$ cat src/rtl/uart_tx_engine.sv
// UART transmit serializer: pops bytes from a first-word-fall-through FIFO and emits start/data/parity/stop.
// Latency: fifo_pop, tx (start bit) and tsre change on the edge after IDLE sees en=1 with a non-empty FIFO.
// Backpressure: pops only when en=1 and the FIFO is non-empty; en gates new frames, never an active one.
module uart_tx_engine #(
    parameter int OVERSAMPLE = 16
) (
    input  logic       clk,
    input  logic       rst,
    input  logic       baud_pulse,
    input  logic       en,
    input  logic       fifo_empty,
    input  logic [7:0] fifo_dout,
    input  logic [1:0] wls,
    input  logic       stb,
    input  logic       pen,
    input  logic       eps,
    input  logic       sp,
    input  logic       set_break,
    output logic       fifo_pop,
    output logic       tx,
    output logic       tsre
);

    // The tick counter must reach 2*OVERSAMPLE-1 to time a two-bit stop period in one pass.
    localparam int TW = $clog2(2 * OVERSAMPLE);
    localparam logic [TW-1:0] BIT_LAST    = TW'(OVERSAMPLE - 1);
    localparam logic [TW-1:0] STOP2_LAST  = TW'(2 * OVERSAMPLE - 1);
    localparam logic [TW-1:0] STOP15_LAST = TW'(3 * OVERSAMPLE / 2 - 1);
    localparam logic [TW-1:0] TICK_ONE    = TW'(1);

    typedef enum logic [2:0] {
        IDLE,
        START,
        DATA,
        PARITY,
        STOP
    } state_t;

    state_t        state_q, state_n;
    logic [TW-1:0] tick_q, tick_n;
    logic [2:0]    bit_q, bit_n;
    logic [7:0]    shreg_q, shreg_n;
    logic [1:0]    wls_q, wls_n;
    logic          stb_q, stb_n;
    logic          pen_q, pen_n;
    logic          par_q, par_n;
    logic          tx_q, tx_n;
    logic          tsre_q, tsre_n;
    logic          pop_q, pop_n;

    logic          load;
    logic          bit_end;
    logic          stop_end;
    logic [TW-1:0] stop_last;
    logic [7:0]    data_mask;
    logic          data_xor;
    logic          par_load;
    logic          tx_fsm;

    // Stop length comes from the frozen frame config, not the live LCR inputs.
    always_comb begin
        stop_last = BIT_LAST;
        if (stb_q) begin
            stop_last = (wls_q == 2'b00) ? STOP15_LAST : STOP2_LAST;
        end
    end

    // Parity of the incoming byte is resolved at load time, masked to the selected word length.
    always_comb begin
        data_mask = 8'hFF;
        case (wls)
            2'b00:   data_mask = 8'h1F;
            2'b01:   data_mask = 8'h3F;
            2'b10:   data_mask = 8'h7F;
            default: data_mask = 8'hFF;
        endcase
        data_xor = ^(fifo_dout & data_mask);
        par_load = sp ? ~eps : (eps ? data_xor : ~data_xor);
    end

    // Next-state, counters, shift register and registered-output values.
    always_comb begin
        state_n  = state_q;
        tick_n   = tick_q;
        bit_n    = bit_q;
        shreg_n  = shreg_q;
        wls_n    = wls_q;
        stb_n    = stb_q;
        pen_n    = pen_q;
        par_n    = par_q;
        load     = 1'b0;
        bit_end  = baud_pulse && (tick_q == BIT_LAST);
        stop_end = baud_pulse && (tick_q == stop_last);

        case (state_q)
            IDLE: begin
                if (en && !fifo_empty) begin
                    load = 1'b1;
                end
            end
            START: begin
                if (bit_end) begin
                    tick_n  = '0;
                    bit_n   = 3'd0;
                    state_n = DATA;
                end else if (baud_pulse) begin
                    tick_n = tick_q + TICK_ONE;
                end
            end
            DATA: begin
                if (bit_end) begin
                    tick_n  = '0;
                    shreg_n = {1'b0, shreg_q[7:1]};
                    bit_n   = bit_q + 3'd1;
                    if (bit_q == ({1'b0, wls_q} + 3'd4)) begin
                        state_n = pen_q ? PARITY : STOP;
                    end
                end else if (baud_pulse) begin
                    tick_n = tick_q + TICK_ONE;
                end
            end
            PARITY: begin
                if (bit_end) begin
                    tick_n  = '0;
                    state_n = STOP;
                end else if (baud_pulse) begin
                    tick_n = tick_q + TICK_ONE;
                end
            end
            STOP: begin
                if (stop_end) begin
                    tick_n = '0;
                    if (en && !fifo_empty) begin
                        load = 1'b1;
                    end else begin
                        state_n = IDLE;
                    end
                end else if (baud_pulse) begin
                    tick_n = tick_q + TICK_ONE;
                end
            end
            default: begin
                state_n = IDLE;
            end
        endcase

        // A load restarts the frame regardless of where it came from; a tick in this cycle is dropped.
        if (load) begin
            state_n = START;
            tick_n  = '0;
            bit_n   = 3'd0;
            shreg_n = fifo_dout;
            wls_n   = wls;
            stb_n   = stb;
            pen_n   = pen;
            par_n   = par_load;
        end

        tx_fsm = 1'b1;
        case (state_n)
            START:   tx_fsm = 1'b0;
            DATA:    tx_fsm = shreg_n[0];
            PARITY:  tx_fsm = par_n;
            default: tx_fsm = 1'b1;
        endcase

        tx_n   = tx_fsm & ~set_break;
        tsre_n = (state_n == IDLE);
        pop_n  = load;
    end

    // State and output registers with synchronous active-low reset.
    always_ff @(posedge clk) begin
        if (!rst) begin
            state_q <= IDLE;
            tick_q  <= '0;
            bit_q   <= 3'd0;
            shreg_q <= 8'h00;
            wls_q   <= 2'b00;
            stb_q   <= 1'b0;
            pen_q   <= 1'b0;
            par_q   <= 1'b0;
            tx_q    <= 1'b1;
            tsre_q  <= 1'b1;
            pop_q   <= 1'b0;
        end else begin
            state_q <= state_n;
            tick_q  <= tick_n;
            bit_q   <= bit_n;
            shreg_q <= shreg_n;
            wls_q   <= wls_n;
            stb_q   <= stb_n;
            pen_q   <= pen_n;
            par_q   <= par_n;
            tx_q    <= tx_n;
            tsre_q  <= tsre_n;
            pop_q   <= pop_n;
        end
    end

    assign fifo_pop = pop_q;
    assign tx       = tx_q;
    assign tsre     = tsre_q;

endmodule

$ cat config.mk
export PLATFORM = asap7
export DESIGN_NAME = uart_tx_engine
export DESIGN_NICKNAME = d
export VERILOG_FILES = /design/src/rtl/uart_tx_engine.sv
export SDC_FILE = /design/constraint.sdc
export NUM_CORES = 1
export LEC_CHECK = 0
export BUFFER_PORTS_ARGS = -buffer_cell BUFx2_ASAP7_75t_R
export CORE_ASPECT_RATIO = 0.6
export CORE_MARGIN = 2
export CORE_UTILIZATION = 45
export CORNER = WC
export DETAILED_ROUTE_END_ITERATION = 8
export PLACE_DENSITY = 0.76
export REMOVE_ABC_BUFFERS = 1
export SLEW_MARGIN = 0
export SYNTH_ARGS = -nofsm -noshare
export SYNTH_HDL_FRONTEND = slang
export SYNTH_SLANG_ARGS = --single-unit
$ cat constraint.sdc
# times in ps, capacitances in fF
create_clock -name clk -period 840 [get_ports clk]
set_clock_uncertainty 5 [all_clocks]
set_input_delay 42 -clock clk [delete_from_list [all_inputs] [get_ports clk]]
set_output_delay 42 -clock clk [all_outputs]
set_load 10 [all_outputs]
==> impl_summary.txt, run 1 <==
----------------------------------------------------
[Outcome]
  Result of the run ... finished, final reports clean

[Yosys]
  Sequential-to-total area share from yosys stat ... 0.330
  Largest cells by area after synthesis ... DFFHQNx1 33%, AND3x1 5.5%, INVx1 5.5%
  Fraction of post-synthesis cell area in the top cell type by area ... 0.330
  Post-synthesis cell count ... 194
  Library cells used by synthesis ... 30
  Mean post-synth cell area ... 0.123 sq um
  Flip-flop cell with the highest count after synthesis ... DFFHQNx1
  Post-synthesis instance area ... 23.8 sq um
  Post-synthesis cell type with the largest combined area ... DFFHQNx1
  Synth Register Bits ... 27
  YS warnings ... 1
  Post-synthesis async set-or-reset flop share ... 0

[Cells and area]
  Most common cell after layout, fill and taps aside ... INVx1
  Fill cells ... 289
  Count of antenna diodes in the layout ... 0
  Area used by multi-input combinational logic ... 13.8 sq um
  Sequential cell area ... 7.87 sq um
  Commonest cells after routing, fill and taps aside ... 30 x INVx1, 29 x BUFx2, 27 x DFFHQNx1, 15 x AND3x1, 14 x AND2x2
  Area added between synthesis and finish ... 10.1%
  Share of cells above drive strength 1 ... 0.379
  Post-layout net count ... 232

[Drt]
  Wire per inst ... 1.66 um
  M2 WL ... 190 um
  DRC violation total after the first TritonRoute iteration ... 43
  M3 wire length ... 166 um
  DR vias/cell ... 6.79
  DRC violations left ... 0
  Via Count ... 1704
  Number of nets with antenna violations after detailed routing ... 0
  Top routing layer used ... M5
  First-pass DRT Iterations ... 4
  Length of routed M4 wiring ... 43 um
  Routed WL ... 417 um

[STA]
  Final critical-path required period ... 539 ps
  Max-slew headroom at the worst pin ... 0.428
  Final Setup Violations ... 0
  Post-route setup TNS ... 0 ps
  Setup repair after global routing missed its margin ... false
  Final Max Slew Viols ... 0
  Count of final hold-check violations ... 0
  Ratio of final minimum period to clock period ... 0.642
  Least-Margin Pin Slew ... 183 ps
  Highest clock rate ... 1.85 GHz
  Post-route worst hold slack ... 11.0 ps

[Clock network]
  CTS tree ... built
  Number of H-tree branching levels ... 1
  CTS clock-pin slew for the worst setup and hold paths ... 69 ps
  # clock sinks ... 27
  Quantity of gates resized following cts ... 0
  Max Buffers Root-to-Sink ... 2
  CTS Buf Count ... 3
  Buffer type at the clock tree root ... BUFx2
  Clock latency of the later-clocked register in the worst-skew pair ... 77 ps

[Power]
  Power density over the cells ... 2190 nW/um^2
  Reported leakage power ... 307 nW
  Worst IR Drop VDD ... 0.829 mV

[Die]
  Die extent in y ... 9.64 um
  Initial standard-cell utilization of the core ... 0.475
  Number of rows in the core area ... 20
  Die footprint ... 129 sq um
  Floorplan core area ... 50.2 sq um
  Die extent in x ... 13.4 um
  Ports placed on the boundary ... 23

[Setup path]
  Critical path capture point type ... flop
  Worst Path Arrival ... 590 ps
  Category of the critical setup timing path ... reg -> reg
  Required time of the critical path ... 891 ps
  Maximum net fanout on the critical path ... 13
  Element type at the critical path start ... flop
  Source of the worst register-to-register timing path ... tick_q[0]$_SDFFE_PP0P_
  Path depth of the worst reg2reg path ... 7
  Timing startpoint of the critical path ... tick_q[0]$_SDFFE_PP0P_

[Global route]
  Vias in the first global route ... 1451
  First-pass GRT wire length ... 687 um
  Total grt overflow ... 0
  Global-route usage over all layers ... 0.0402
  Largest net degree at the start of global routing ... 18

[Place]
  Placer congestion estimate ... 0.546
  DPL Wire Length ... 333 um
  IO Port Bufs ... 22

[Min path]
  Hold crit path type ... in -> reg
  Min-Delay Startpoint ... baud_pulse
  Worst hold path cell count ... 4

[Flow run]
  Number of maximum-capacitance violations ... 0

----------------------------------------------------
[flip-flops by register name, indices dropped and copies added (netlist names)]
| signal | cells |
|---|---|
| tick_q | 5 |
| bit_q | 3 |
| fifo_pop | 1 |
| pen_q | 1 |
| tx | 1 |
| par_q | 1 |
| state_q | 3 |
| shreg_q | 8 |
| stb_q | 1 |
| tsre | 1 |
| wls_q | 2 |
[metal layers]
metal,track usage,up-vias
M1,-,690
M2,0.105,890
M3,0.0620,106
M4,0.0192,18
M5,0.0112,0
M6,0,0
M7,0,-
[final timing paths]
path / endpoint / slack (ps)
worst max-delay path: tx$_SDFF_PN1_ / 301
worst min-delay path: tick_q[1]$_SDFFE_PP0P_ / 11
worst max register to register: tx$_SDFF_PN1_ / 301
worst min register to register: bit_q[2]$_SDFFE_PP0P_ / 96
[synthesized netlist by cell type, types with 7 or more instances]
| library cell | n |
|---|---|
| NOR2x1 | 7 |
| OR3x1 | 8 |
| AND3x1 | 15 |
| OA21x2 | 11 |
| NAND2x1 | 8 |
| AND2x2 | 14 |
| DFFHQNx1 | 27 |
| INVx1 | 30 |
| BUFx2 | 12 |
| OAI21x1 | 8 |
[per-stage QoR]
stage / power [mW] / instances / utilization / area [sq um] / setup slack [ps]
after floorplan: 0.0430 / 182 / - / 22.9 / 336
after global placement: 0.0459 / 244 / 0.513 / 25.7 / 322
after detailed placement: 0.0460 / 244 / 0.513 / 25.7 / 314
final: 0.0574 / 251 / 0.523 / 26.2 / 301
after global routing: 0.0590 / 251 / 0.523 / 26.2 / 289
after CTS: 0.0575 / 251 / 0.523 / 26.2 / 301
[kinds of logic (layout without fill, tap and decap cells)]
group / after synthesis / count (layout) / share of synthesized area
buffers and inverters: 42 / 59 / 0.0918
xor gates and xnor gates: 12 / 12 / 0.0808
AOI/OAI and AO/OA: 44 / 44 / 0.229
DFF: 27 / 27 / 0.330
and+or+nand+nor: 69 / 69 / 0.268
[worst max-delay path, cell delays in order, from the launching register on]
cell	delay (ps)
DFFHQNx1	114
OR2x2	50
OR3x1	53
OR5x1	126
OA33x2	74
AND2x4	36
NOR3x1	20
AO221x1	38
[layout make-up]
class	count	share of cell area
Sequential cell	27	0.300
Timing Repair Buffer	25	0.0695
Clock buffer	4	0.0111
Inverter	30	0.0500
Multi-Input combinational cell	125	0.525
Tap cell	40	0.0445
[where the power goes]
| part | total (mW) | internal, mW | leakage (nW) | switching, mW |
|---|---|---|---|---|
| sequential | 0.0322 | 0.0313 | 71.9 | 0.000812 |
| combinational | 0.0128 | 0.00666 | 231 | 0.00587 |
| clock | 0.0125 | 0.00380 | 3.77 | 0.00869 |
[timing repair]
| action | 4_1_cts | 5_1_grt |
|---|---|---|
| hold buffers | 3 | 0 |
| endpoints found under the setup margin | 0 | 0 |
| hold endpoints to repair | 3 | 0 |
| setup buffers | 0 | 0 |
Power figures use the tool's default switching activity.
==> inputs of run 2 (changes only) <==
==> constraint.sdc (replaced) <==
# times in ps, capacitances in fF
create_clock -name clk -period 500 [get_ports clk]
set_clock_uncertainty 5 [all_clocks]
set_input_delay 25 -clock clk [delete_from_list [all_inputs] [get_ports clk]]
set_output_delay 25 -clock clk [all_outputs]
set_load 10 [all_outputs]
==> run 2 against run 1 <==
Net effect:
- register-to-register slack worse by 280 ps
- clock power is 68% higher
- routed wire length rose by 6.7%
- clock-buffer cell count is the same
- non-clock buffer count grew 16
- worst hold slack lost 7.2 ps
- die area unchanged
- maximum frequency rose by 12%
- sequential power grew 66%
- largest cell class unchanged
==> impl_summary.txt, run 2 (synthesized netlist as in run 1, its figures left out) <==
----------------------------------------------------
[Clock network]
  Number of H-tree branching levels ... 1 (unchanged)
  Max Buffers Root-to-Sink ... 2 (unchanged)
  Buffer type at the clock tree root ... BUFx2
  CTS clock-pin slew for the worst setup and hold paths ... 69 ps (about the same)
  # clock sinks ... 27 (unchanged)
  CTS Buf Count ... 3 (unchanged)
  Clock latency of the later-clocked register in the worst-skew pair ... 76 ps (about the same)
  CTS tree ... built
  Number of buffers inserted to repair setup after CTS ... 0 (unchanged)

[Drt]
  Number of nets with antenna violations after detailed routing ... 0 (unchanged)
  Via Count ... 1712 (+0.47%)
  First-pass DRT Iterations ... 4 (unchanged)
  DRC violations left ... 0 (unchanged)
  DRC violation total after the first TritonRoute iteration ... 58 (+35%)
  Wire per inst ... 1.67 um (+0.32%)
  DR vias/cell ... 6.41 (-5.6%)
  Routed WL ... 445 um (+6.7%)

[STA]
  Post-route setup TNS ... 0 ps (unchanged)
  Max-slew headroom at the worst pin ... 0.698 (+0.270)
  Setup repair after global routing missed its margin ... false
  Final Setup Violations ... 0 (unchanged)
  Count of final hold-check violations ... 0 (unchanged)
  Post-route worst hold slack ... 3.76 ps (-7.19 ps)
  Highest clock rate ... 2.07 GHz (+12%)
  Least-Margin Pin Slew ... 96.7 ps (-86.4 ps)
  Ratio of final minimum period to clock period ... 0.966 (+0.324)
  Final Max Slew Viols ... 0 (unchanged)
  Final critical-path required period ... 483 ps (-56.4 ps)

[Cells and area]
  Registers with the highest flip-flop counts ... shreg_q x8, tick_q x5
  Post-layout net count ... 248 (+6.9%)
  Register containing the most flip-flops in the final layout ... shreg_q
  Most common cell after layout, fill and taps aside ... BUFx2
  Number of flip-flops in the largest register ... 8 (unchanged)
  Area added between synthesis and finish ... 15.1%
  Count of antenna diodes in the layout ... 0 (unchanged)
  Share of cells above drive strength 1 ... 0.423 (+0.0438)
  Fin util ... 0.547 (+0.0235)
  Sequential cell area ... 7.87 sq um (unchanged)
  Commonest cells after routing, fill and taps aside ... 44 x BUFx2, 30 x INVx1, 27 x DFFHQNx1, 15 x AND3x1, 14 x AND2x2
  Fill cells ... 264 (-8.7%)
  Final instance area ... 27.4 sq um (+4.5%)
  Area used by multi-input combinational logic ... 13.8 sq um (unchanged)

[Setup path]
  Maximum net fanout on the critical path ... 12 (-1)
  Category of the critical setup timing path ... reg -> reg
  Element type at the critical path start ... flop
  Required time of the critical path ... 553 ps (-338 ps)
  Worst Path Arrival ... 536 ps (-55 ps)
  Critical path capture point type ... flop

[Min path]
  Hold crit path type ... in -> reg

[Power]
  Int Power ... 0.0711 mW (+70%)
  PnR Total Power ... 0.0978 mW (+70%)
  Reported leakage power ... 326 nW (+6.3%)
  Gate power share ... 0.236 (+0.014)
  Clock Power Share ... 0.215 (-0.002)
  Power density over the cells ... 3570 nW/um^2 (+63%)
  Part of the power in registers ... 0.548 (-0.012)
  Proportion of total power due to net switching ... 0.270 (+0.00230)
  Worst IR Drop VDD ... 1.70 mV (+110%)
  Total net switching power ... 0.0264 mW (+72%)

[Die]
  Die extent in x ... 13.4 um (unchanged)
  Ports placed on the boundary ... 23 (unchanged)
  Die extent in y ... 9.64 um (unchanged)
  Number of rows in the core area ... 20 (unchanged)
  Floorplan core area ... 50.2 sq um (unchanged)
  Die footprint ... 129 sq um (unchanged)
  Initial standard-cell utilization of the core ... 0.475 (unchanged)

[Place]
  IO Port Bufs ... 22 (unchanged)
  Placer congestion estimate ... 0.560 (+2.6%)
  DPL Wire Length ... 355 um (+6.8%)
  Instance area after placement ... 26.3 sq um (+2.3%)

[Flow run]
  Number of maximum-capacitance violations ... 0 (unchanged)

[Global route]
  Total grt overflow ... 0 (unchanged)
  Global-route usage over all layers ... 0.0434 (+0.00311)
  First-pass GRT wire length ... 738 um (+7.4%)
  Largest net degree at the start of global routing ... 18 (unchanged)
  Vias in the first global route ... 1614 (+11%)

[Outcome]
  Result of the run ... finished, final reports clean

----------------------------------------------------
==> run 2: path summary, 6_finish.rpt <==
path	from	end	slack, ps	cells after the start
min reg2reg	bit_q[2]$_SDFFE_PP0P_	bit_q[2]$_SDFFE_PP0P_	97	2
max	tick_q[0]$_SDFFE_PP0P_	shreg_q[3]$_SDFFE_PN0P_	17	7
min	set_break	tx$_SDFF_PN1_	4	4
max reg2reg	tick_q[0]$_SDFFE_PP0P_	shreg_q[3]$_SDFFE_PN0P_	17	7
==> run 2: power groups by stage <==
stage / Sequential [mW] / Clock (mW) / Combinational, mW
2_1_floorplan: 0.0559 / 0 / 0.0161
3_3_place_gp: 0.0557 / 0 / 0.0217
3_5_place_dp: 0.0557 / 0 / 0.0219
4_1_cts: 0.0536 / 0.0211 / 0.0227
5_1_grt: 0.0538 / 0.0226 / 0.0241
6_report: 0.0536 / 0.0210 / 0.0231
==> run 2: cell type report <==
type	instances	area share
Multi-Input combinational cell	125	0.502
Sequential cell	27	0.287
Timing Repair Buffer	41	0.110
Inverter	30	0.0479
Tap cell	40	0.0426
Clock buffer	4	0.0106
==> run 2: timing repair <==
item | CTS | global route
hold buffers | 7 | 4
hold endpoints to repair | 8 | 4
gates resized for setup | 0 | 0
==> run 2: per-stage QoR <==
step,worst slack (ps),instances
2_1_floorplan,-3.74,182
3_3_place_gp,39.0,252
3_5_place_dp,30.5,252
4_1_cts,18.3,263
5_1_grt,3.54,267
6_report,17.2,267
==> run 2: critical path: stages (launching register included) <==
cell and delay, ps:
DFFHQNx1 94, OR2x2 44, OR3x1 53, OR5x1 79, BUFx2 55, INVx1 51
AO221x1 52, AND2x2 29
==> run 2: layer usage <==
metal / routed length [um] / part of all wire / vias to the layer above / track usage
M1: - / - / 722 / -
M2: 198 / 0.44 / 875 / 0.109
M3: 180 / 0.40 / 95 / 0.0711
M4: 42 / 0.094 / 20 / 0.0205
M5: 22 / 0.049 / 0 / 0.0116
M6: 0 / 0 / 0 / 0
M7: 0 / 0 / - / 0
==> inputs of run 3 (changes only) <==
--- a/config.mk
+++ b/config.mk
@@ -11,6 +11,7 @@
 export CORE_UTILIZATION = 45
 export CORNER = WC
 export DETAILED_ROUTE_END_ITERATION = 8
+export GPL_TIMING_DRIVEN = 0
 export PLACE_DENSITY = 0.76
 export REMOVE_ABC_BUFFERS = 1
 export SLEW_MARGIN = 0
==> constraint.sdc (replaced) <==
# times in ps, capacitances in fF
create_clock -name clk -period 596 [get_ports clk]
set_clock_uncertainty 5 [all_clocks]
set_input_delay 29.8 -clock clk [delete_from_list [all_inputs] [get_ports clk]]
set_output_delay 29.8 -clock clk [all_outputs]
set_load 10 [all_outputs]
==> run 3 against run 2 <==
Net effect:
- the run now ends with hold timing unresolved
- sequential share of layout area rose by 0.82 points
- maximum frequency fell by 11%
- sequential power fell by 15%
- global-route usage fell by 0.17 points
- power fell by 12%
- die area did not move
- via count fell by 2.1%
- critical path depth did not move
- largest power group unchanged
- highest routed layer unchanged
==> impl_summary.txt, run 3 (synthesized netlist as in run 1, its figures left out) <==
----------------------------------------------------
[STA]
  Final critical-path required period ... 545 ps (+62.2 ps)
  Count of final hold-check violations ... 1 (+1)
  Ratio of final minimum period to clock period ... 0.914 (-0.0512)
  Max-slew headroom at the worst pin ... 0.429 (-0.269)
  Final Setup Violations ... 0 (unchanged)
  Setup ws final ... 51.0 ps (+33.8 ps)
  Highest clock rate ... 1.83 GHz (-11%)
  Setup repair after global routing missed its margin ... false
  Final Max Slew Viols ... 0 (unchanged)
  Least-Margin Pin Slew ... 183 ps (+86.0 ps)
  Post-route setup TNS ... 0 ps (unchanged)
  Post-route worst hold slack ... -0.826 ps (-4.59 ps)

[Clock network]
  Quantity of gates resized following cts ... 0 (unchanged)
  # clock sinks ... 27 (unchanged)
  CTS tree ... built
  Buffer type at the clock tree root ... BUFx2
  Number of H-tree branching levels ... 1 (unchanged)
  CTS Buf Count ... 3 (unchanged)
  Number of buffers inserted to repair setup after CTS ... 0 (unchanged)
  Max Buffers Root-to-Sink ... 2 (unchanged)
  Clock latency of the later-clocked register in the worst-skew pair ... 79 ps (+3 ps)
  CTS clock-pin slew for the worst setup and hold paths ... 75 ps (+6 ps)
  Cts-stage hold buffer count ... 5 (-2)

[Drt]
  First-pass DRT Iterations ... 4 (unchanged)
  Wire per inst ... 1.67 um (+0.47%)
  DR vias/cell ... 6.57 (+2.5%)
  DRC violations left ... 0 (unchanged)
  DRC violation total after the first TritonRoute iteration ... 44 (-24%)
  Routed WL ... 427 um (-4.0%)
  Number of nets with antenna violations after detailed routing ... 0 (unchanged)
  Via Count ... 1676 (-2.1%)

[Die]
  Die extent in x ... 13.4 um (unchanged)
  Floorplan core area ... 50.2 sq um (unchanged)
  Initial standard-cell utilization of the core ... 0.475 (unchanged)
  Die extent in y ... 9.64 um (unchanged)
  Number of rows in the core area ... 20 (unchanged)
  Ports placed on the boundary ... 23 (unchanged)
  Die footprint ... 129 sq um (unchanged)

[Place]
  DPL Wire Length ... 336 um (-5.5%)
  DP Worst Slack ... 63.9 ps (+33.4 ps)
  Placer congestion estimate ... 0.559 (-0.23%)
  Instance area after placement ... 25.7 sq um (-2.3%)
  IO Port Bufs ... 22 (unchanged)

[Power]
  Power density over the cells ... 3230 nW/um^2 (-9.5%)
  Gate power share ... 0.212 (-0.024)
  Worst IR Drop VDD ... 1.32 mV (-22%)
  Int Power ... 0.0634 mW (-11%)
  Clock Power Share ... 0.261 (+0.046)
  Part of the power in registers ... 0.527 (-0.021)
  Proportion of total power due to net switching ... 0.259 (-0.0105)
  Reported leakage power ... 314 nW (-3.8%)
  Total net switching power ... 0.0223 mW (-15%)

[Cells and area]
  Fill cells ... 265 (+0.38%)
  Area used by multi-input combinational logic ... 13.8 sq um (unchanged)
  Fin util ... 0.531 (-0.0151)
  Area added between synthesis and finish ... 11.9%
  Register containing the most flip-flops in the final layout ... shreg_q
  Registers with the highest flip-flop counts ... shreg_q x8, tick_q x5
  Commonest cells after routing, fill and taps aside ... 32 x BUFx2, 30 x INVx1, 27 x DFFHQNx1, 15 x AND3x1, 14 x AND2x2
  Count of antenna diodes in the layout ... 0 (unchanged)
  Sequential cell area ... 7.87 sq um (unchanged)
  Number of flip-flops in the largest register ... 8 (unchanged)
  Final instance area ... 26.7 sq um (-2.8%)
  Share of cells above drive strength 1 ... 0.391 (-0.0322)
  Post-layout net count ... 236 (-4.8%)
  Most common cell after layout, fill and taps aside ... BUFx2

[Setup path]
  Category of the critical setup timing path ... reg -> reg
  Path depth of the worst reg2reg path ... 7 (unchanged)
  Critical path capture point type ... flop
  Element type at the critical path start ... flop
  Maximum net fanout on the critical path ... 13 (+1)
  Worst Path Arrival ... 600 ps (+64 ps)
  Required time of the critical path ... 651 ps (+98 ps)

[Outcome]
  Violated checks ... hold timing
  Result of the run ... complete, but fails checks

[Global route]
  First-pass GRT wire length ... 709 um (-3.9%)
  Vias in the first global route ... 1530 (-5.2%)
  Largest net degree at the start of global routing ... 18 (unchanged)
  Global-route usage over all layers ... 0.0416 (-0.00173)
  Total grt overflow ... 0 (unchanged)

[Flow run]
  Number of maximum-capacitance violations ... 0 (unchanged)

[Min path]
  Worst hold path cell count ... 4 (unchanged)
  Hold crit path type ... in -> reg

----------------------------------------------------
[run 3: routing by layer]
metal  GRT usage  wire, um
M7             0         0
M6             0         0
M5        0.0106        17
M4        0.0220        42
M3        0.0701       176
M2         0.101       191
[run 3: stage by stage]
step,hold slack [ps],std cells,power (mW)
finish,-0.826,255,0.0861
global route,0.561,255,0.0882
CTS,0.111,253,0.0860
detailed placement,70.0,244,0.0647
global placement,68.5,244,0.0646
floorplan,15.7,182,0.0605
[run 3: path summary, 6_finish.rpt]
check / startpoint / to / slack (ps)
max reg2reg: tick_q[0]$_SDFFE_PP0P_ / tx$_SDFF_PN1_ / 51
min: eps / par_q$_SDFF_PN0_ / -0.8
min reg2reg: bit_q[2]$_SDFFE_PP0P_ / bit_q[2]$_SDFFE_PP0P_ / 97
max: tick_q[0]$_SDFFE_PP0P_ / tx$_SDFF_PN1_ / 51
[run 3: worst max-delay path: stages, from the launching register on]
cell      delay, ps
DFFHQNx1        115
OR2x2            51
OR3x1            54
OR5x1           130
OA33x2           75
AND2x4           36
NOR3x1           21
AO221x1          39
[run 3: area by class of cell]
type                    count  share of cell area
multi-input cells         125               0.516
clock buffers               4              0.0159
well taps                  40              0.0438
inverters                  30              0.0492
repair buffers             29              0.0793
flip-flops and latches     27               0.295
[run 3: power by group through the flow]
stage | clock, mW | sequential [mW] | combinational (mW)
after detailed placement | 0 | 0.0471 | 0.0176
final | 0.0225 | 0.0454 | 0.0182
after floorplan | 0 | 0.0469 | 0.0135
after global placement | 0 | 0.0471 | 0.0175
after global routing | 0.0236 | 0.0455 | 0.0191
after CTS | 0.0226 | 0.0454 | 0.0181
